===== config.mk =====
export PLATFORM = ihp-sg13g2
export DESIGN_NAME = seq_alu
export DESIGN_NICKNAME = d
export VERILOG_FILES = /design/src/rtl/alu_pkg.sv /design/src/rtl/seq_alu_muldiv.sv /design/src/rtl/seq_alu.sv
export SDC_FILE = /design/constraint.sdc
export NUM_CORES = 1
export LEC_CHECK = 0
export ABC_AREA = 1
export ABC_CLOCK_PERIOD_IN_PS = 5100
export BUFFER_PORTS_ARGS = -buffer_cell sg13g2_buf_2
export CAP_MARGIN = 40
export CORE_ASPECT_RATIO = 1.25
export CORE_MARGIN = 20
export CORE_UTILIZATION = 50
export CTS_CLUSTER_DIAMETER = 80
export CTS_CLUSTER_SIZE = 7
export DETAILED_ROUTE_END_ITERATION = 8
export PLACE_DENSITY = 0.77
export SETUP_SLACK_MARGIN = 0.4
export SYNTH_ARGS = -nofsm -noshare
export SYNTH_HDL_FRONTEND = slang
export SYNTH_SLANG_ARGS = --single-unit

===== constraint.sdc =====
create_clock -name clk -period 5.1 [get_ports clk]
set_input_delay 0 -clock clk [delete_from_list [all_inputs] [get_ports clk]]
set_output_delay 0 -clock clk [all_outputs]
set_load 0.02 [all_outputs]

===== src/rtl/alu_pkg.sv =====
// Shared definitions for the sequential ALU: opcode encodings, flag bit
// positions and controller states.
package alu_pkg;

    localparam logic [3:0] OP_AND    = 4'd0;
    localparam logic [3:0] OP_OR     = 4'd1;
    localparam logic [3:0] OP_NOT    = 4'd2;
    localparam logic [3:0] OP_XOR    = 4'd3;
    localparam logic [3:0] OP_ADD    = 4'd4;
    localparam logic [3:0] OP_ADDPLS = 4'd5;
    localparam logic [3:0] OP_SUB    = 4'd6;
    localparam logic [3:0] OP_SUBMNS = 4'd7;
    localparam logic [3:0] OP_SL     = 4'd8;
    localparam logic [3:0] OP_SRL    = 4'd9;
    localparam logic [3:0] OP_SRA    = 4'd10;
    localparam logic [3:0] OP_MUL    = 4'd11;
    localparam logic [3:0] OP_DIVU   = 4'd12;

    localparam int FLAG_CF = 0;
    localparam int FLAG_ZF = 1;
    localparam int FLAG_NF = 2;
    localparam int FLAG_VF = 3;

    typedef enum logic [1:0] {
        ST_IDLE = 2'd0,
        ST_BUSY = 2'd1,
        ST_HOLD = 2'd2
    } state_t;

    function automatic logic isMulDiv(input logic [3:0] op);
        return (op == OP_MUL) || (op == OP_DIVU);
    endfunction

endpackage


===== src/rtl/seq_alu_muldiv.sv =====
// Iterative multi-cycle datapath: shift-add multiply and restoring divide,
// one bit per clock, sharing the same hi/lo working registers.
module seq_alu_muldiv #(
    parameter int WIDTH = 16,
    parameter int SHW   = $clog2(WIDTH)
) (
    input  logic             clk,
    input  logic             rst,
    input  logic             i_start,
    input  logic             i_isDiv,
    input  logic [WIDTH-1:0] i_a,
    input  logic [WIDTH-1:0] i_b,
    output logic             o_done,
    output logic [WIDTH-1:0] o_lo,
    output logic [WIDTH-1:0] o_hi,
    output logic             o_carry
);

    localparam logic [SHW:0] CNT_MAX = (SHW+1)'(WIDTH);

    logic [WIDTH-1:0] r_lo;
    logic [WIDTH-1:0] r_hi;
    logic [WIDTH-1:0] r_opnd;
    logic             r_isDiv;
    logic             r_divZero;
    logic             r_active;
    logic [SHW:0]     r_count;

    logic [WIDTH:0]   w_mulSum;
    logic [WIDTH:0]   w_remShift;
    logic [WIDTH-1:0] w_remDiff;
    logic             w_fits;

    assign w_mulSum   = {1'b0, r_hi} + (r_lo[0] ? {1'b0, r_opnd} : '0);
    assign w_remShift = {r_hi, r_lo[WIDTH-1]};
    assign w_fits     = (w_remShift >= {1'b0, r_opnd});
    // When the trial subtraction fits, the difference is below the divisor,
    // so a WIDTH-bit subtraction is exact.
    assign w_remDiff  = w_remShift[WIDTH-1:0] - r_opnd;

    always_ff @(posedge clk or posedge rst) begin
        if (rst) begin
            r_lo      <= '0;
            r_hi      <= '0;
            r_opnd    <= '0;
            r_isDiv   <= 1'b0;
            r_divZero <= 1'b0;
            r_active  <= 1'b0;
            r_count   <= '0;
        end else if (i_start) begin
            r_lo      <= i_a;
            r_hi      <= '0;
            r_opnd    <= i_b;
            r_isDiv   <= i_isDiv;
            r_divZero <= i_isDiv && (i_b == '0);
            r_active  <= 1'b1;
            r_count   <= '0;
        end else if (r_active) begin
            if (r_count != CNT_MAX) begin
                r_count <= r_count + 1'b1;
                if (r_isDiv) begin
                    r_hi <= w_fits ? w_remDiff : w_remShift[WIDTH-1:0];
                    r_lo <= {r_lo[WIDTH-2:0], w_fits};
                end else begin
                    r_hi <= w_mulSum[WIDTH:1];
                    r_lo <= {w_mulSum[0], r_lo[WIDTH-1:1]};
                end
            end else begin
                r_active <= 1'b0;
            end
        end
    end

    assign o_done  = r_active && (r_count == CNT_MAX);
    assign o_lo    = r_lo;
    assign o_hi    = r_hi;
    assign o_carry = r_isDiv ? r_divZero : (r_hi != '0);

endmodule


===== src/rtl/seq_alu.sv =====
// Sequential ALU with valid/ready handshakes: single-cycle ops computed
// inline, MUL/DIVU delegated to the iterative seq_alu_muldiv unit.
module seq_alu
    import alu_pkg::*;
#(
    parameter int WIDTH = 16,
    parameter int SHW   = $clog2(WIDTH)
) (
    input  logic             clk,
    input  logic             rst,
    input  logic             in_valid,
    output logic             in_ready,
    input  logic [3:0]       opcode,
    input  logic [WIDTH-1:0] operand_a,
    input  logic [WIDTH-1:0] operand_b,
    output logic             out_valid,
    input  logic             out_ready,
    output logic [WIDTH-1:0] result,
    output logic [WIDTH-1:0] out_hi,
    output logic [3:0]       flags
);

    state_t           r_state;
    state_t           w_nextState;
    logic [WIDTH-1:0] r_result;
    logic [WIDTH-1:0] r_outHi;
    logic [3:0]       r_flags;

    logic             w_accept;
    logic             w_isMd;
    logic             w_mdDone;
    logic [WIDTH-1:0] w_mdLo;
    logic [WIDTH-1:0] w_mdHi;
    logic             w_mdCarry;

    logic [SHW-1:0]   w_amt;
    logic             w_isSub;
    logic             w_isArith;
    logic             w_cin;
    logic [WIDTH-1:0] w_addB;
    logic [WIDTH:0]   w_sum;
    logic             w_ovf;
    logic [WIDTH-1:0] w_aluRes;

    logic             w_useMd;
    logic             w_capture;
    logic [WIDTH-1:0] w_capRes;
    logic [WIDTH-1:0] w_capHi;
    logic [3:0]       w_capFlags;

    assign w_accept = in_valid && in_ready;
    assign w_isMd   = isMulDiv(opcode);

    seq_alu_muldiv #(.WIDTH(WIDTH), .SHW(SHW)) u_muldiv (
        .clk     (clk),
        .rst     (rst),
        .i_start (w_accept && w_isMd),
        .i_isDiv (opcode == OP_DIVU),
        .i_a     (operand_a),
        .i_b     (operand_b),
        .o_done  (w_mdDone),
        .o_lo    (w_mdLo),
        .o_hi    (w_mdHi),
        .o_carry (w_mdCarry)
    );

    always_ff @(posedge clk or posedge rst) begin
        if (rst) r_state <= ST_IDLE;
        else     r_state <= w_nextState;
    end

    always_comb begin
        w_nextState = r_state;
        case (r_state)
            ST_IDLE: if (w_accept) w_nextState = w_isMd ? ST_BUSY : ST_HOLD;
            ST_BUSY: if (w_mdDone) w_nextState = ST_HOLD;
            ST_HOLD: if (out_ready) begin
                if (w_accept) w_nextState = w_isMd ? ST_BUSY : ST_HOLD;
                else          w_nextState = ST_IDLE;
            end
            default: w_nextState = ST_IDLE;
        endcase
    end

    always_comb begin
        in_ready  = (r_state == ST_IDLE) || ((r_state == ST_HOLD) && out_ready);
        out_valid = (r_state == ST_HOLD);
    end

    // Subtraction reuses the adder as A + ~B + cin, so carry-out is "no borrow".
    assign w_amt     = operand_b[SHW-1:0];
    assign w_isSub   = (opcode == OP_SUB) || (opcode == OP_SUBMNS);
    assign w_isArith = (opcode == OP_ADD) || (opcode == OP_ADDPLS) || w_isSub;
    assign w_cin     = (opcode == OP_ADDPLS) || (opcode == OP_SUB);
    assign w_addB    = w_isSub ? ~operand_b : operand_b;
    assign w_sum     = {1'b0, operand_a} + {1'b0, w_addB} + {{WIDTH{1'b0}}, w_cin};
    assign w_ovf     = w_isArith && (operand_a[WIDTH-1] == w_addB[WIDTH-1])
                       && (w_sum[WIDTH-1] != operand_a[WIDTH-1]);

    always_comb begin
        w_aluRes = operand_a & operand_b;
        case (opcode)
            OP_AND:    w_aluRes = operand_a & operand_b;
            OP_OR:     w_aluRes = operand_a | operand_b;
            OP_NOT:    w_aluRes = ~operand_a;
            OP_XOR:    w_aluRes = operand_a ^ operand_b;
            OP_ADD, OP_ADDPLS, OP_SUB, OP_SUBMNS:
                       w_aluRes = w_sum[WIDTH-1:0];
            OP_SL:     w_aluRes = operand_a << w_amt;
            OP_SRL:    w_aluRes = operand_a >> w_amt;
            OP_SRA:    w_aluRes = WIDTH'($signed(operand_a) >>> w_amt);
            default:   w_aluRes = operand_a & operand_b;
        endcase
    end

    assign w_useMd   = (r_state == ST_BUSY);
    assign w_capture = (w_accept && !w_isMd) || (w_useMd && w_mdDone);
    assign w_capRes  = w_useMd ? w_mdLo : w_aluRes;
    assign w_capHi   = w_useMd ? w_mdHi : '0;

    always_comb begin
        w_capFlags          = '0;
        w_capFlags[FLAG_CF] = w_useMd ? w_mdCarry : (w_isArith && w_sum[WIDTH]);
        w_capFlags[FLAG_ZF] = (w_capRes == '0);
        w_capFlags[FLAG_NF] = w_capRes[WIDTH-1];
        w_capFlags[FLAG_VF] = !w_useMd && w_ovf;
    end

    always_ff @(posedge clk or posedge rst) begin
        if (rst) begin
            r_result <= '0;
            r_outHi  <= '0;
            r_flags  <= '0;
        end else if (w_capture) begin
            r_result <= w_capRes;
            r_outHi  <= w_capHi;
            r_flags  <= w_capFlags;
        end
    end

    assign result = r_result;
    assign out_hi = r_outHi;
    assign flags  = r_flags;

endmodule

Yosys cells after proc, flatten, opt, wreduce, memory -nomap -nowiden
Cells that the tools add are included.
{"block": "word_totals", "reg_bits": 94, "latch_bits": 0, "mem_bits_rw": 0, "romBits": 0, "inputBits": 40, "mem_count": 0}
{"block": "op_classes", "add_sub_neg": 5, "multipliers": 0, "n_div": 0, "magnitude_cmp": 1, "n_eq_ne": 21, "n_shift": 3, "mux": 28, "bitwise": 5, "n_reduce_logical": 29}
{"op": "16-bit 2-to-1 mux", "count": 13}
{"op": "16-bit case mux with 7 select lines", "count": 1}
{"op": "16-bit logical NOT", "count": 2}
{"op": "16-bit inverter", "count": 2}
{"op": "4-bit equality test (second input constant)", "count": 5}
{"op": "16-bit by 16-bit adder with 17-bit output", "count": 1}
{"op": "16-bit by 17-bit adder with 17-bit output", "count": 1}
{"op": "17-bit by 1-bit adder with 17-bit output", "count": 1}
{"op": "17-bit by 16-bit greater-or-equal comparator with 1-bit output", "count": 1}
{"op": "16-bit AND", "count": 1}
{"op": "4-bit by 3-bit equality test with 1-bit output (second input constant)", "count": 4}
{"op": "16-bit bitwise OR", "count": 1}
{"op": "16-bit nonzero test", "count": 1}
{"op": "16-bit by 4-bit << shifter with 16-bit output", "count": 1}
{"op": "16-bit by 4-bit right shift with 16-bit output", "count": 1}
{"op": "16-bit by 4-bit >>> shifter with 16-bit output", "count": 1}
{"op": "16-bit subtractor", "count": 1}
{"op": "16-bit bitwise XOR", "count": 1}
{"op": "5-bit 2-to-1 mux", "count": 3}
{"op": "1-bit logical AND", "count": 11}
{"op": "2-bit 2-to-1 mux", "count": 5}
{"op": "4-bit by 2-bit equality test with 1-bit output (second input constant)", "count": 2}
{"op": "1-bit logical OR", "count": 7}
{"op": "2-bit case mux with 3 select lines", "count": 1}
{"op": "other kinds (17)", "count": 24}

Longest topological paths before layout
Gate-level depths: netlist (run 1).
{"block": "depth", "word_depth": 8, "mapped_depth": 29, "depth_no_buf": 28}

Cells and area by module
Synthesis (run 1) repeated with hierarchy kept, for this count alone.
{"block": "hier_totals", "hier_cells": 1430, "hier_area_um2": 16009.4}
{"mod": "seq_alu", "instances": 1, "cells_per_inst": 782, "area_per_inst_um2": 8242.1, "seq_area_each_um2": 1812.6}
{"mod": "seq_alu_muldiv", "instances": 1, "cells_per_inst": 648, "area_per_inst_um2": 7767.2, "seq_area_each_um2": 2743.4}

Worst setup path after synthesis (run 1)
No wires, ideal clock.
{"block": "synth_path", "path_type": "reg2reg", "from": "register u_muldiv.r_opnd[1]", "to": "register u_muldiv.r_hi[9], in the netlist u_muldiv.o_hi[9]", "arrival_ns": 1.943, "setup_slack_ns": 3.028, "stages_incl_launch_ff": 26, "cell_sequence": "dfrbpq_1 > xnor2_1 > nand2b_1 > o21ai_1 > nand2_2 > nand2_1 > nand2_1 > nand3_1 > nand3_1 > nand3_1 > nand3_1 > nand2_1 > nand3_1 > nand2_1 > nand3_1 > nand2_1 > nand3_1 > nand2_1 > nand3_1 > nand3_1 > buf_4 > buf_8 > nand3_1 > nand2_1 > nand3_1 > o21ai_1"}
{"block": "synth_between", "elab_chain_len": 6, "elab_cells_between_ends": 9, "classes_between": "add/sub: 2; order compare: 1; mux: 6"}
{"item": "from (decl)", "line": "seq_alu_muldiv.sv:23", "rtl": "logic [WIDTH-1:0] r_opnd;"}
{"item": "from (signal assigned)", "line": "seq_alu_muldiv.sv:53", "rtl": "r_opnd <= i_b;"}
{"item": "16-bit 2-to-1 mux, or another cell as far along", "line": "seq_alu_muldiv.sv:34", "rtl": "assign w_mulSum = {1'b0, r_hi} + (r_lo[0] ? {1'b0, r_opnd} : '0);"}
{"item": "16-bit by 17-bit adder with 17-bit output or 16-bit 2-to-1 mux (tied branches)", "line": "seq_alu_muldiv.sv:34, seq_alu_muldiv.sv:62"}
{"item": "16-bit 2-to-1 mux *", "line": "seq_alu_muldiv.sv:61", "rtl": "if (r_isDiv) begin"}
{"item": "16-bit 2-to-1 mux *", "line": "seq_alu_muldiv.sv:59", "rtl": "if (r_count != CNT_MAX) begin"}
{"item": "16-bit 2-to-1 mux *", "line": "seq_alu_muldiv.sv:58", "rtl": "end else if (r_active) begin"}
{"item": "16-bit 2-to-1 mux *", "line": "seq_alu_muldiv.sv:50", "rtl": "end else if (i_start) begin"}
{"item": "to (signal assigned)", "line": "seq_alu_muldiv.sv:62", "rtl": "r_hi <= w_fits ? w_remDiff : w_remShift[WIDTH-1:0];"}
{"item": "to (signal assigned)", "line": "seq_alu_muldiv.sv:65", "rtl": "r_hi <= w_mulSum[WIDTH:1];"}
{"item": "to (decl)", "line": "seq_alu_muldiv.sv:22", "rtl": "logic [WIDTH-1:0] r_hi;"}
Mark *: on every way between the ends. The rest lies on a longest branch, timed or not. The select of a mux whose other input is x is not followed.
A chain may end at the register's enable or synchronous reset.

Worst setup path after layout (run 1)
{"block": "layout_path", "from": "register u_muldiv.r_hi[0], in the netlist u_muldiv.o_hi[0]", "to": "register u_muldiv.r_hi[0], in the netlist u_muldiv.o_hi[0]"}
{"block": "layout_between", "elab_chain_len": 6, "elab_cells_between_ends": 7, "classes_between": "add/sub: 1; order compare: 1; mux: 5"}
{"item": "17-bit by 16-bit greater-or-equal comparator with 1-bit output", "line": "seq_alu_muldiv.sv:36", "rtl": "assign w_fits = (w_remShift >= {1'b0, r_opnd});"}
{"item": "16-bit 2-to-1 mux", "line": "seq_alu_muldiv.sv:62"}
{"item": "16-bit 2-to-1 mux *", "line": "seq_alu_muldiv.sv:61"}
{"item": "16-bit 2-to-1 mux *", "line": "seq_alu_muldiv.sv:59"}
{"item": "16-bit 2-to-1 mux *", "line": "seq_alu_muldiv.sv:58"}
{"item": "16-bit 2-to-1 mux *", "line": "seq_alu_muldiv.sv:50"}
Marked as above.

==> results of run 1 <==
-- flip-flops by register name, indices dropped and copies added, names as in the netlist --
register            flops
flags                   4
out_hi                 16
r_state                 2
result                 15
u_muldiv.o_hi          16
u_muldiv.o_lo          16
u_muldiv.r_active       1
u_muldiv.r_count        5
u_muldiv.r_divZero      1
u_muldiv.r_isDiv        1
u_muldiv.r_opnd        16
-- layer usage --
metal	share of wire	up-vias
Metal4	0.12	4
Metal2	0.50	4564
Metal3	0.38	611
Metal1	-	4886
Metal5	0.00012	-
-- power by group --
| group | internal [mW] | switching [mW] |
|---|---|---|
| sequential | 1.33 | 0.164 |
| clock | 0.471 | 0.227 |
| combinational | 0.517 | 0.868 |
| total | 2.31 | 1.26 |
-- cell type report --
cell class,instances,area [µm²],share of cell area
multi-input cells,1054,9360,0.539
flip-flops and latches,93,4560,0.262
repair buffers,195,1790,0.103
inverters,160,891,0.0513
clock buffers,17,749,0.0431
clock inverters,3,16.3,0.000940
-- placed cells by master, fill, tap and decap left out, drive strengths merged --
| cell | n |
|---|---|
| nand2 | 315 |
| buf | 186 |
| inv | 163 |
| o21ai | 158 |
| nor2 | 119 |
| nand3 | 110 |
| a21oi | 102 |
| dfrbpq | 93 |
| nand2b | 48 |
| nor3 | 47 |
| xnor2 | 30 |
| a21o | 26 |
| dlygate4sd3 | 26 |
| nor2b | 24 |
| a22oi | 18 |
| nand4 | 12 |
| a221oi | 10 |
| nand3b | 9 |
| mux2 | 9 |
| and2 | 6 |
| nor4 | 5 |
| xor2 | 4 |
| or2 | 1 |
| and3 | 1 |
-- cell families (layout without fill, tap and decap cells) --
group | count (synthesis) | in the layout | share of synthesized area
and+or+nand+nor | 697 | 697 | 0.367
DFF | 93 | 93 | 0.295
AOI/OAI and AO/OA | 314 | 314 | 0.197
buffers and inverters | 237 | 375 | 0.0983
xor gates and xnor gates | 34 | 34 | 0.0320
muxes | 9 | 9 | 0.0106
-- worst max-delay path by stage --
stage	startpoint	end	slack, ps	cells after the start
global placement	operand_b[0]	flags[1]	2500	28
floorplan	u_muldiv.r_opnd[1]	u_muldiv.o_hi[9]	3030	25
CTS	u_muldiv.o_hi[0]	u_muldiv.o_hi[0]	2340	26
global route	u_muldiv.r_opnd[1]	u_muldiv.o_hi[0]	1940	27
finish	u_muldiv.o_hi[0]	u_muldiv.o_hi[0]	2310	26
detailed placement	u_muldiv.r_opnd[1]	u_muldiv.o_hi[0]	2380	27
-- tightest hold or removal path: stages --
cell and delay [ps]:
buf_2 80, inv_1 110, o21ai_1 80
-- per-stage QoR --
stage / std cells / util / hold slack, ps / setup WS (ps) / total power [mW]
after global routing: 1522 / 0.574 / 18.7 / 1940 / 3.79
after global placement: 1476 / 0.535 / 227 / 2500 / 2.82
after floorplan: 1384 / - / 131 / 3030 / 2.48
final: 1522 / 0.574 / 10.4 / 2310 / 3.57
after detailed placement: 1476 / 0.535 / 228 / 2380 / 2.85
after CTS: 1522 / 0.574 / 3.32 / 2340 / 3.56
==> results.md, run 1 <==
Global route:
- The first global-routing pass estimated approximately 60000 µm of wire.
- The largest net degree at the start of global routing is 17.
- The Metal4 usage in global routing is 0.0121.
- The layer flagged by global routing as most heavily used is Metal2.
- Across every metal layer, demand over resource in global routing totals 0.113.
- For this run, global-route usage on Metal2 was measured as 0.312.
- For this run the aggregate overflow at the end of global routing stands at 0.
- The initial antenna violation count is 0.
- The via count of the first global-routing pass is roughly 9100.
- The global-route Metal3 utilization is 0.150.

Floorplan:
- The floorplan die height is approximately 240 µm.
- The number of placement rows is 51.
- The area of the core is around 30000 µm².
- 78 I/O pins were placed.
- The width of the die is between 150 and 200 µm.
- Across the placement rows, the number of tap cells is 0.
- The initial standard-cell utilization of the core is 0.510.
- The die covers around 47000 µm².

Timing:
- The final count of hold timing violations is 0.
- The smallest clock period supported by the final layout is computed as 2790 ps.
- The portion of the clock cycle consumed by the worst path in the final layout is 0.546.
- At the pin with the least slew margin, the transition time is 417 ps.
- The max-slew violation count is 0.
- The final setup TNS is 0 ps.
- The relative slew slack is 0.834.
- Setup repair after global routing left no endpoint under its margin.
- Timing would allow up to roughly 360 MHz.
- The setup violation total in the final timing report is 0.
- The max-fanout violation count came to 1.
- The clock arrives with a little under 9 ps of skew.

Clock network:
- Post-CTS repair changed the size of 0 cells.
- The clock net in this run drives a total of a little over 90 sinks.
- Counting the buffers created by CTS gives 17.
- The total setup buffers inserted after CTS is 0.
- The buffer cell driving the clock tree root is buf_8.
- The number of levels in the clock H-tree is 4.
- Clock-pin slew was measured on the worst setup and hold paths at about 30 ps.
- The buffer levels on the longest clock path is 2.
- The later-pin clock latency in the skew report is approximately 300 ps.
- The CTS tree is built.
- The hold buffer count at cts is 26.

Routing:
- After detailed routing, the Metal3 layer carries ~15000 µm of wire.
- The final layout contains routed wiring with a total length of about 40000 µm.
- In the final routing, the length of wire on Metal2 measures slightly below 20000 µm.
- After detailed routing, the average wire length per cell comes to 26.3 µm.
- After detailed routing, the number of vias per cell comes to 6.61.
- Detailed routing inserted a total of about 10000 vias.
- In the detailed route, the total length drawn on Metal4 is 4800 µm.
- Once detail routing completed, the nets flagged for antenna violations numbered 0.
- The number of optimization iterations in the first detailed-route pass is 4.
- The detailed router finished its first iteration with approximately 900 violations.
- After detailed routing, the number of remaining DRC violations is 0.

Critical path:
- The buffers plus inverters on the worst setup path is 3.
- The worst setup path is launched from a flip-flop.
- For this run, the slowest stage of the critical path takes about 230 ps.
- The kind of critical path is reg2reg.
- For the worst setup path, the data required time is 5280 ps.
- The cell that appears most often on the critical path is nand2_1.
- The family with the most delay on the worst path is simple AND/OR/NAND/NOR gates.
- The critical path endpoint category is a flip-flop.
- Setup slack on the worst reg-to-reg path comes out at 2310 ps.
- The data arrival time at the worst-slack endpoint is between 2000 and 3000 ps.
- The capturing point of the worst reg2reg path is u_muldiv.o_hi[0].
- On the critical path, the stage with the largest delay is an instance of dfrbpq_1.
- The maximum net fanout on the critical path is 7.
- The origin of the critical flop-to-flop path is u_muldiv.o_hi[0].
- The number of cells traversed by the worst register-to-register path is 26.

Finish:
- The antenna diode count is 0.
- The finished layout cell area is between 15000 and 20000 µm².
- The area growth from synthesis to layout is 12.5%.
- The final net count is 1561.
- The filler cells instantiated in the layout total 1785.
- The share of final-layout standard cells stronger than drive strength 1 is 0.0769.

Power:
- Summed over all cells, the static leakage comes to around 900 nW.
- Across the VDD grid, the largest voltage drop is 12.6 mV.
- Power spread over the standard cell area amounts to about 210 nW/µm².

Min path:
- Counting instances, the worst hold path has a depth of 3.
- The worst hold path belongs to the class in2reg.
- The endpoint with the worst hold slack is u_muldiv.r_opnd[15].
- The worst hold path startpoint is operand_b[15].

Synth:
- The summed instance area of the synthesized netlist is 15400 µm².
- For this run, the register share of the synthesized area comes to 0.295.
- Synthesis instantiated 33 different standard cells from the library.
- By count the netlist is led by 305 x nand2_1, 158 x o21ai_1, 155 x inv_1.
- After synthesis, the cell types taking the most area are dfrbpq_1 30%, nand2_1 14%, o21ai_1 9.3%.
- The post-synthesis net count is about 1400.
- The cell accounting for the most synthesized area is dfrbpq_1.
- The synthesized instance count is between 1000 and 1500.
- The flop and latch count out of synthesis is a little over 90.
- The most frequent cell after synthesis is nand2_1.
- Of the post-synthesis cell area, the dominant cell type holds 0.295.
- For this run, the number of Yosys warnings is 1.
- The average instance area after synthesis is approximately 11 µm².
- In the synthesized netlist the dominant register cell turns out to be dfrbpq_1.

Outcome:
- The final reports fail on max-fanout violations.
- The run finished, with violations left.

Placement:
- The HPWL after detailed placement is 32700 µm.
- The post-detailed-placement cell area is 16200 µm².
- At the end of routability-driven placement, the weighted congestion stood at slightly above 0.5.
- During placement, the flow inserted port buffers numbering 77.

Run:
- Max-cap violations in this run came to 0.
Note: power is estimated with default switching activity, not from simulation.
==> inputs of run 2 (changes only) <==
Settings changed: ABC_CLOCK_PERIOD_IN_PS 5100 to 2700.
Clock period 5.1 ns to 2.7 ns, I/O delays scaled along.
==> run 2 against run 1 <==
The run ends with max-fanout violations, negative setup slack unresolved; highest routed layer unchanged; via count grew 13%; utilization rose by 6.7 points; critical endpoint is now u_muldiv.o_hi[2]; total power grew 120%; largest cell class unchanged; routed wire length is 13% higher; final cell count rose by 12%; final area increased by 12%; clock power grew 89%; combinational power grew to 2.6 times the previous value; critical path depth increased by 6; flip-flop and latch count did not move.
==> results.md, run 2 (synthesis results as in run 1) <==
Timing:
- Unrepaired setup endpoints after global routing: yes (was no).
- The max-slew violation count is 0 (unchanged).
- The transition time at the pin with the least slew margin was 375 ps (was 417 ps).
- The final critical-path required period came to 2740 ps (was 2790 ps).
- The setup violation total in the final timing report is 1 (was 0).
- The maximum clock rate is 364 MHz (was 359 MHz).
- The relative slew slack is 0.850 (was 0.834).
- The max-fanout violation count is 1 (unchanged).
- The maximum clock skew at final layout is 8.51 ps (was 8.72 ps).
- The worst setup slack after layout was -44.6 ps (was 2310 ps).
- The portion of the clock cycle consumed by the worst path in the final layout is 1.02 (was 0.546).
- The final count of hold timing violations is 0 (unchanged).

Routing:
- The wire length on Metal3 is 16400 µm (was 15400 µm).
- The average wire per standard cell is 26.5 µm (was 26.3 µm).
- The total detailed-routing wirelength is 45200 µm (was 40100 µm).
- The wire length on Metal4 is 8120 µm (was 4800 µm).
- The highest metal layer with signal wires is Metal5 (unchanged).
- The post-detailed-route DRC marker count was 0 (unchanged).
- The via count is 11300 (was 10100).
- The initial DRC count is 1227 (was 895).
- The number of optimization iterations in the first detailed-route pass is 7 (was 4).
- The count of nets left with antenna violations after detail routing was 0 (unchanged).
- The routed via count divided by cell count is 6.64 (was 6.61).
- The sum of routed wire segments on Metal2 is 20600 µm (was 19900 µm).

Outcome:
- Violations in the final reports: max-fanout violations, negative setup slack (was max-fanout violations).
- Result of the run: finished, violations left (unchanged).

Critical path:
- The data arrival time at the worst-slack endpoint came to 2900 ps (was 2960 ps).
- The critical path's slowest cell is dfrbpq_2 (was dfrbpq_1).
- The worst endpoint required time is 2850 ps (was 5280 ps).
- The critical path endpoint category is a flip-flop (unchanged).
- The kind of critical path was reg2reg (unchanged).
- The maximum cell stage delay along the critical path is 200 ps (was 230 ps).
- The origin of the critical flop-to-flop path is u_muldiv.r_opnd[1] (was u_muldiv.o_hi[0]).
- The startpoint type of the worst setup path was a flip-flop (unchanged).
- The startpoint of the worst setup timing path is u_muldiv.r_opnd[1] (was u_muldiv.o_hi[0]).
- The maximum net fanout on the critical path is 5 (was 7).
- The most frequent cell on the critical path is buf_1 (was nand2_1).

Power:
- The switching power as a share of total power is 0.366 (was 0.352).
- The worst voltage drop across the vdd grid is 15.4 mV (was 12.6 mV).
- The fraction of power consumed by the clock network is 0.169 (was 0.195).
- The combinational group share of total power is 0.465 (was 0.388).
- The ratio of total power to cell area is 401 nW/µm² (was 206 nW/µm²).
- The switching power was 2.84 mW (was 1.26 mW).
- The post-layout total power is 7.76 mW (was 3.57 mW).
- The sequential share of power is 0.366 (was 0.417).
- The static leakage power is 805 nW (was 884 nW).
- The internal portion of total power is 4.92 mW (was 2.31 mW).

Global route:
- The total grt overflow is 0 (unchanged).
- The initial antenna violation count came to 0 (unchanged).
- The via count of the first global-routing pass is 9709 (was 9098).
- The overall global routing resource usage came to 0.121 (was 0.113).
- The wire length of the first global-routing pass is 65600 µm (was 60800 µm).
- The largest net degree at the start of global routing was 17 (unchanged).

Floorplan:
- The initial standard-cell utilization of the core is 0.510 (unchanged).
- The number of placement rows is 51 (unchanged).
- The width of the die was 197 µm (unchanged).
- The floorplan die height is 236 µm (unchanged).
- The tap cell count is 0 (unchanged).
- The overall die area was 46600 µm² (unchanged).
- The top-level I/O count is 78 (unchanged).
- The area of the core is 30300 µm² (unchanged).

Placement:
- The detailed placer's ending HPWL was 32900 µm (was 32700 µm).
- The final weighted congestion in routability-driven placement is 0.577 (was 0.519).
- The total of buffers placed on input and output ports was 77 (unchanged).
- The number of cells in the design after placement is 1487 (was 1476).

Clock network:
- The TritonCTS buffer count is 17 (unchanged).
- The later-pin clock latency in the skew report is 300 ps (about the same).
- The buffer levels on the longest clock path is 2 (unchanged).
- The clock sink total is 93 (unchanged).
- The CTS tree is built (unchanged).
- The number of levels in the clock H-tree is 4 (unchanged).
- The buffer cell driving the clock tree root was buf_8 (unchanged).
- The clock slew at the register clock pins of the worst setup and hold paths is 30 ps (about the same).

Finish:
- Commonest cells after routing, fill and taps aside: 284 x nand2_1, 240 x buf_1, 158 x o21ai_1 (was 305 x nand2_1, 158 x inv_1, 158 x o21ai_1).
- The final net count is 1747 (was 1561).
- The antenna diode count is 0 (unchanged).
- The post-layout utilization of the core is 0.641 (was 0.574).
- The final standard cell count with taps included and fillers excluded is 1708 (was 1522).
- The area added between synthesis and finish is 25.6% (was 12.5%).
- The share of final-layout standard cells stronger than drive strength 1 is 0.131 (was 0.0769).
- The most frequent standard cell in the layout excluding fill and tap cells is nand2_1 (unchanged).

Min path:
- The path type of the worst min-delay path is in2reg (unchanged).
- The worst hold path startpoint is operand_b[4] (was operand_b[15]).

Run:
- The count of max-cap constraint violations is 0 (unchanged).
-- run 2: cell type report --
class	instances	area (µm²)
clock buffer	17	749
multi-input combinational	1054	9580
fill	1587	10900
sequential	93	4570
inverter	160	940
clock inverter	3	16.3
timing repair buffer	381	3530
-- run 2: worst paths after layout --
kind	cells after the start	slack, ps	endpoint
hold reg to reg	2	290	result[0]
max in group asynchronous	5	1820	u_muldiv.r_opnd[13]
min in group asynchronous	2	50	out_hi[6]
setup reg to reg	32	-40	u_muldiv.o_hi[2]
setup / recovery	32	-40	u_muldiv.o_hi[2]
hold / removal	3	20	u_muldiv.r_opnd[4]
-- run 2: critical path: cells and delay by family (launching register included) --
kind                   cells  cell delay, ps
buffers and inverters     23            1650
AND/OR/NAND/NOR            4             330
AO/OA/AOI/OAI              4             280
flip-flops                 1             200
XOR/XNOR                   1             120
-- run 2: through the flow --
stage	worst slack, ps	hold slack [ps]	instance area [µm²]	TNS, ps
finish	-44.6	21.8	19400	-44.6
global route	-148	29.8	19400	-566
CTS	402	3.11	18100	0
detailed placement	92.7	232	16300	0
global placement	120	228	16300	0
floorplan	628	131	15400	0
-- run 2: power groups by stage --
stage	Combinational [mW]	Sequential [mW]	Clock (mW)
after floorplan	1.94	2.75	0
after global placement	2.51	2.84	0
after detailed placement	2.56	2.85	0
after CTS	3.01	2.83	1.33
after global routing	3.92	2.88	1.37
final	3.61	2.84	1.32
-- run 2: what timing repair did --
item / CTS / global route
pin swaps: 3 / 43
setup buffers: 87 / 88
resized for setup: 12 / 142
hold buffers: 26 / 0
setup endpoints to repair: 17 / 23
hold endpoints to repair: 25 / 0
-- run 2: metal layers --
layer,GRT usage,vias up
Metal1,-,5258
Metal2,0.333,5050
Metal3,0.158,1009
Metal4,0.0190,32
Metal5,0,-
==> inputs of run 3 (changes only) <==
Settings changed: ABC_CLOCK_PERIOD_IN_PS 2700 to 3450, CORE_UTILIZATION 50 to 52, HOLD_SLACK_MARGIN from default to 0.12, PLACE_DENSITY 0.77 to 0.79.
Clock period 2.7 ns to 3.45 ns, I/O delays scaled along.
==> run 3 against run 2 <==
Hold slack improved by 180 ps; fmax increased by 0.63%; setup slack improved by 770 ps; flip-flop and latch count unchanged; the run ends with max-fanout violations unresolved; critical path type unchanged; total power decreased by 32%; final cell count decreased by 10%; non-clock buffer count decreased by 173; routed wire length decreased by 12%; global-route usage decreased by 0.55 points.
==> results.md, run 3 (synthesis results as in run 1) <==
Outcome:
- Result of the run: finished, violations left (unchanged).
- Violations in the final reports: max-fanout violations (was max-fanout violations, negative setup slack).

Routing:
- The wire length on Metal4 came to 4490 µm (was 8120 µm).
- The initial DRC count came to 957 (was 1227).
- The post-detailed-route DRC marker count is 0 (unchanged).
- The sum of routed wire segments on Metal2 is 20100 µm (was 20600 µm).
- The via count is 10200 (was 11300).
- The highest metal layer with signal wires is Metal5 (unchanged).
- The wire length on Metal3 is 15000 µm (was 16400 µm).
- The routed via count divided by cell count is 6.65 (was 6.64).
- The total detailed-routing wirelength is 39700 µm (was 45200 µm).
- The count of nets left with antenna violations after detail routing was 0 (unchanged).
- The average wire per standard cell is 25.8 µm (was 26.5 µm).
- The number of optimization iterations in the first detailed-route pass came to 5 (was 7).

Finish:
- The share of final-layout standard cells stronger than drive strength 1 was 0.0762 (was 0.131).
- The antenna diode count is 0 (unchanged).
- The post-layout utilization of the core is 0.605 (was 0.641).
- The fill cell instance count of the final layout was 1657 (was 1587).
- Commonest cells after routing, fill and taps aside: 305 x nand2_1, 158 x inv_1, 158 x o21ai_1 (was 284 x nand2_1, 240 x buf_1, 158 x o21ai_1).
- The final net count came to 1574 (was 1747).
- The area added between synthesis and finish is 13.8% (was 25.6%).
- The most frequent standard cell in the layout excluding fill and tap cells was nand2_1 (unchanged).

Critical path:
- The data arrival time at the worst-slack endpoint is 2890 ps (was 2900 ps).
- The critical path's slowest cell is nand3_1 (was dfrbpq_2).
- The capturing point of the worst reg2reg path is u_muldiv.o_hi[2] (unchanged).
- The buffers plus inverters on the worst setup path was 3 (was 23).
- The worst endpoint required time is 3610 ps (was 2850 ps).
- The startpoint type of the worst setup path is a flip-flop (unchanged).
- The number of stages on the worst setup path was 26 (was 32).
- The family with the most delay on the worst path is simple AND/OR/NAND/NOR gates (was buffers and inverters).
- The number of cells traversed by the worst register-to-register path was 26 (was 32).
- The endpoint of the worst setup timing path is u_muldiv.o_hi[2] (unchanged).
- The kind of critical path is reg2reg (unchanged).
- The most frequent cell on the critical path is nand3_1 (was buf_1).
- The maximum net fanout on the critical path was 6 (was 5).
- The register-to-register setup slack was 720 ps (was -40 ps).
- The maximum cell stage delay along the critical path is 290 ps (was 200 ps).
- The critical path endpoint category is a flip-flop (unchanged).
- The startpoint of the worst setup timing path is u_muldiv.r_opnd[0] (was u_muldiv.r_opnd[1]).
- The origin of the critical flop-to-flop path is u_muldiv.r_opnd[0] (was u_muldiv.r_opnd[1]).

Placement:
- The final weighted congestion in routability-driven placement came to 0.548 (was 0.577).
- The total of buffers placed on input and output ports is 77 (unchanged).
- The detailed placer's ending HPWL is 32100 µm (was 32900 µm).
- The worst slack at placement is 768 ps (was 92.7 ps).

Power:
- The internal portion of total power is 3.43 mW (was 4.92 mW).
- The switching power came to 1.87 mW (was 2.84 mW).
- The fraction of power consumed by the clock network was 0.194 (was 0.169).
- The ratio of total power to cell area is 302 nW/µm² (was 401 nW/µm²).
- The static leakage power is 804 nW (was 805 nW).
- The sequential share of power was 0.417 (was 0.366).
- The combinational group share of total power is 0.389 (was 0.465).
- The switching power as a share of total power is 0.353 (was 0.366).
- The worst voltage drop across the vdd grid was 8.45 mV (was 15.4 mV).

Timing:
- The final setup TNS was 0 ps (was -44.6 ps).
- Unrepaired setup endpoints after global routing: no (was yes).
- The final count of hold timing violations came to 0 (unchanged).
- The worst setup slack after layout is 723 ps (was -44.6 ps).
- The relative slew slack is 0.841 (was 0.850).
- The tightest hold margin is 206 ps (was 21.8 ps).
- The portion of the clock cycle consumed by the worst path in the final layout is 0.791 (was 1.02).
- The final critical-path required period is 2730 ps (was 2740 ps).
- The maximum clock skew at final layout is 5.76 ps (was 8.51 ps).
- The transition time at the pin with the least slew margin is 399 ps (was 375 ps).
- The setup violation total in the final timing report is 0 (was 1).
- The max-slew violation count is 0 (unchanged).
- The maximum clock rate is 367 MHz (was 364 MHz).
- The max-fanout violation count came to 1 (unchanged).

Clock network:
- The CTS tree is built (unchanged).
- The number of gates resized after cts is 0 (was 12).
- The clock sink total is 93 (unchanged).
- The buffer levels on the longest clock path is 2 (unchanged).
- The TritonCTS buffer count is 17 (unchanged).
- The buffer cell driving the clock tree root is buf_8 (unchanged).
- The number of levels in the clock H-tree came to 4 (unchanged).
- The clock slew at the register clock pins of the worst setup and hold paths is 30 ps (about the same).
- The later-pin clock latency in the skew report is 300 ps (about the same).

Min path:
- The worst hold path startpoint was operand_b[3] (was operand_b[4]).
- The path type of the worst min-delay path was in2reg (unchanged).

Global route:
- The total grt overflow is 0 (unchanged).
- The initial antenna violation count is 0 (unchanged).
- The via count of the first global-routing pass is 9049 (was 9709).
- The overall global routing resource usage is 0.116 (was 0.121).
- The largest net degree at the start of global routing is 17 (unchanged).
- The wire length of the first global-routing pass is 60700 µm (was 65600 µm).

Floorplan:
- The floorplan die height was 233 µm (was 236 µm).
- The initial standard-cell utilization of the core is 0.532 (was 0.510).
- The area of the core came to 29000 µm² (was 30300 µm²).
- The number of placement rows came to 50 (was 51).
- The overall die area is 45200 µm² (was 46600 µm²).
- The top-level I/O count is 78 (unchanged).
- The width of the die is 194 µm (was 197 µm).
- The tap cell count is 0 (unchanged).

Run:
- The count of max-cap constraint violations is 0 (unchanged).
run 3: cell types whose count changed in the layout (fill, tap and decap cells not counted), sizes merged:
cell	change
buf	-184
dlygate4sd3	+22
dlygate4sd2	-11
run 3: worst min path at each step:
stage	to	slack [ps]	cells after the start
after global placement	out_hi[10]	230	2
after floorplan	u_muldiv.o_lo[0]	130	2
after CTS	result[3]	180	7
after global routing	u_muldiv.r_opnd[0]	220	4
final	result[3]	210	7
after detailed placement	r_state[1]	230	3
run 3: repair_timing:
action                                  4_1_cts  5_1_grt
setup buffers                                 0        0
hold endpoints to repair                     36        0
endpoints found under the setup margin        0        0
hold buffers                                 37        0
run 3: power groups by stage:
| stage | registers, mW | logic (mW) | clock network, mW |
|---|---|---|---|
| after detailed placement | 2.22 | 2.00 | 0 |
| after floorplan | 2.15 | 1.52 | 0 |
| after global placement | 2.21 | 1.96 | 0 |
| after CTS | 2.21 | 2.03 | 1.04 |
| final | 2.21 | 2.06 | 1.03 |
| after global routing | 2.25 | 2.29 | 1.08 |
run 3: routing by layer:
| layer | vias to the layer above | global-route usage |
|---|---|---|
| Metal1 | 4918 | - |
| Metal2 | 4604 | 0.316 |
| Metal3 | 680 | 0.157 |
| Metal4 | 11 | 0.00724 |
| Metal5 | - | 0 |
run 3: worst reg2reg max path: cells and delay by family (launching register included):
family	cells	stage delay, ps
and+or+nand+nor	20	1760
DFF	1	230
buffers and inverters	3	360
AOI/OAI and AO/OA	3	220
run 3: area by class of cell:
| cell class | instances | area, µm² | area share |
|---|---|---|---|
| clock buffers | 17 | 749 | 0.0427 |
| clock inverters | 3 | 16.3 | 0.000930 |
| inverters | 160 | 891 | 0.0507 |
| multi-input cells | 1054 | 9360 | 0.533 |
| flip-flops and latches | 93 | 4560 | 0.259 |
| repair buffers | 208 | 1980 | 0.113 |
run 3: through the flow:
| step | total power [mW] | area [µm²] | std cells |
|---|---|---|---|
| final | 5.30 | 17600 | 1535 |
| after global routing | 5.62 | 17600 | 1535 |
| after CTS | 5.28 | 17600 | 1535 |
| after detailed placement | 4.22 | 16200 | 1478 |
| after global placement | 4.17 | 16200 | 1478 |
| after floorplan | 3.67 | 15400 | 1384 |
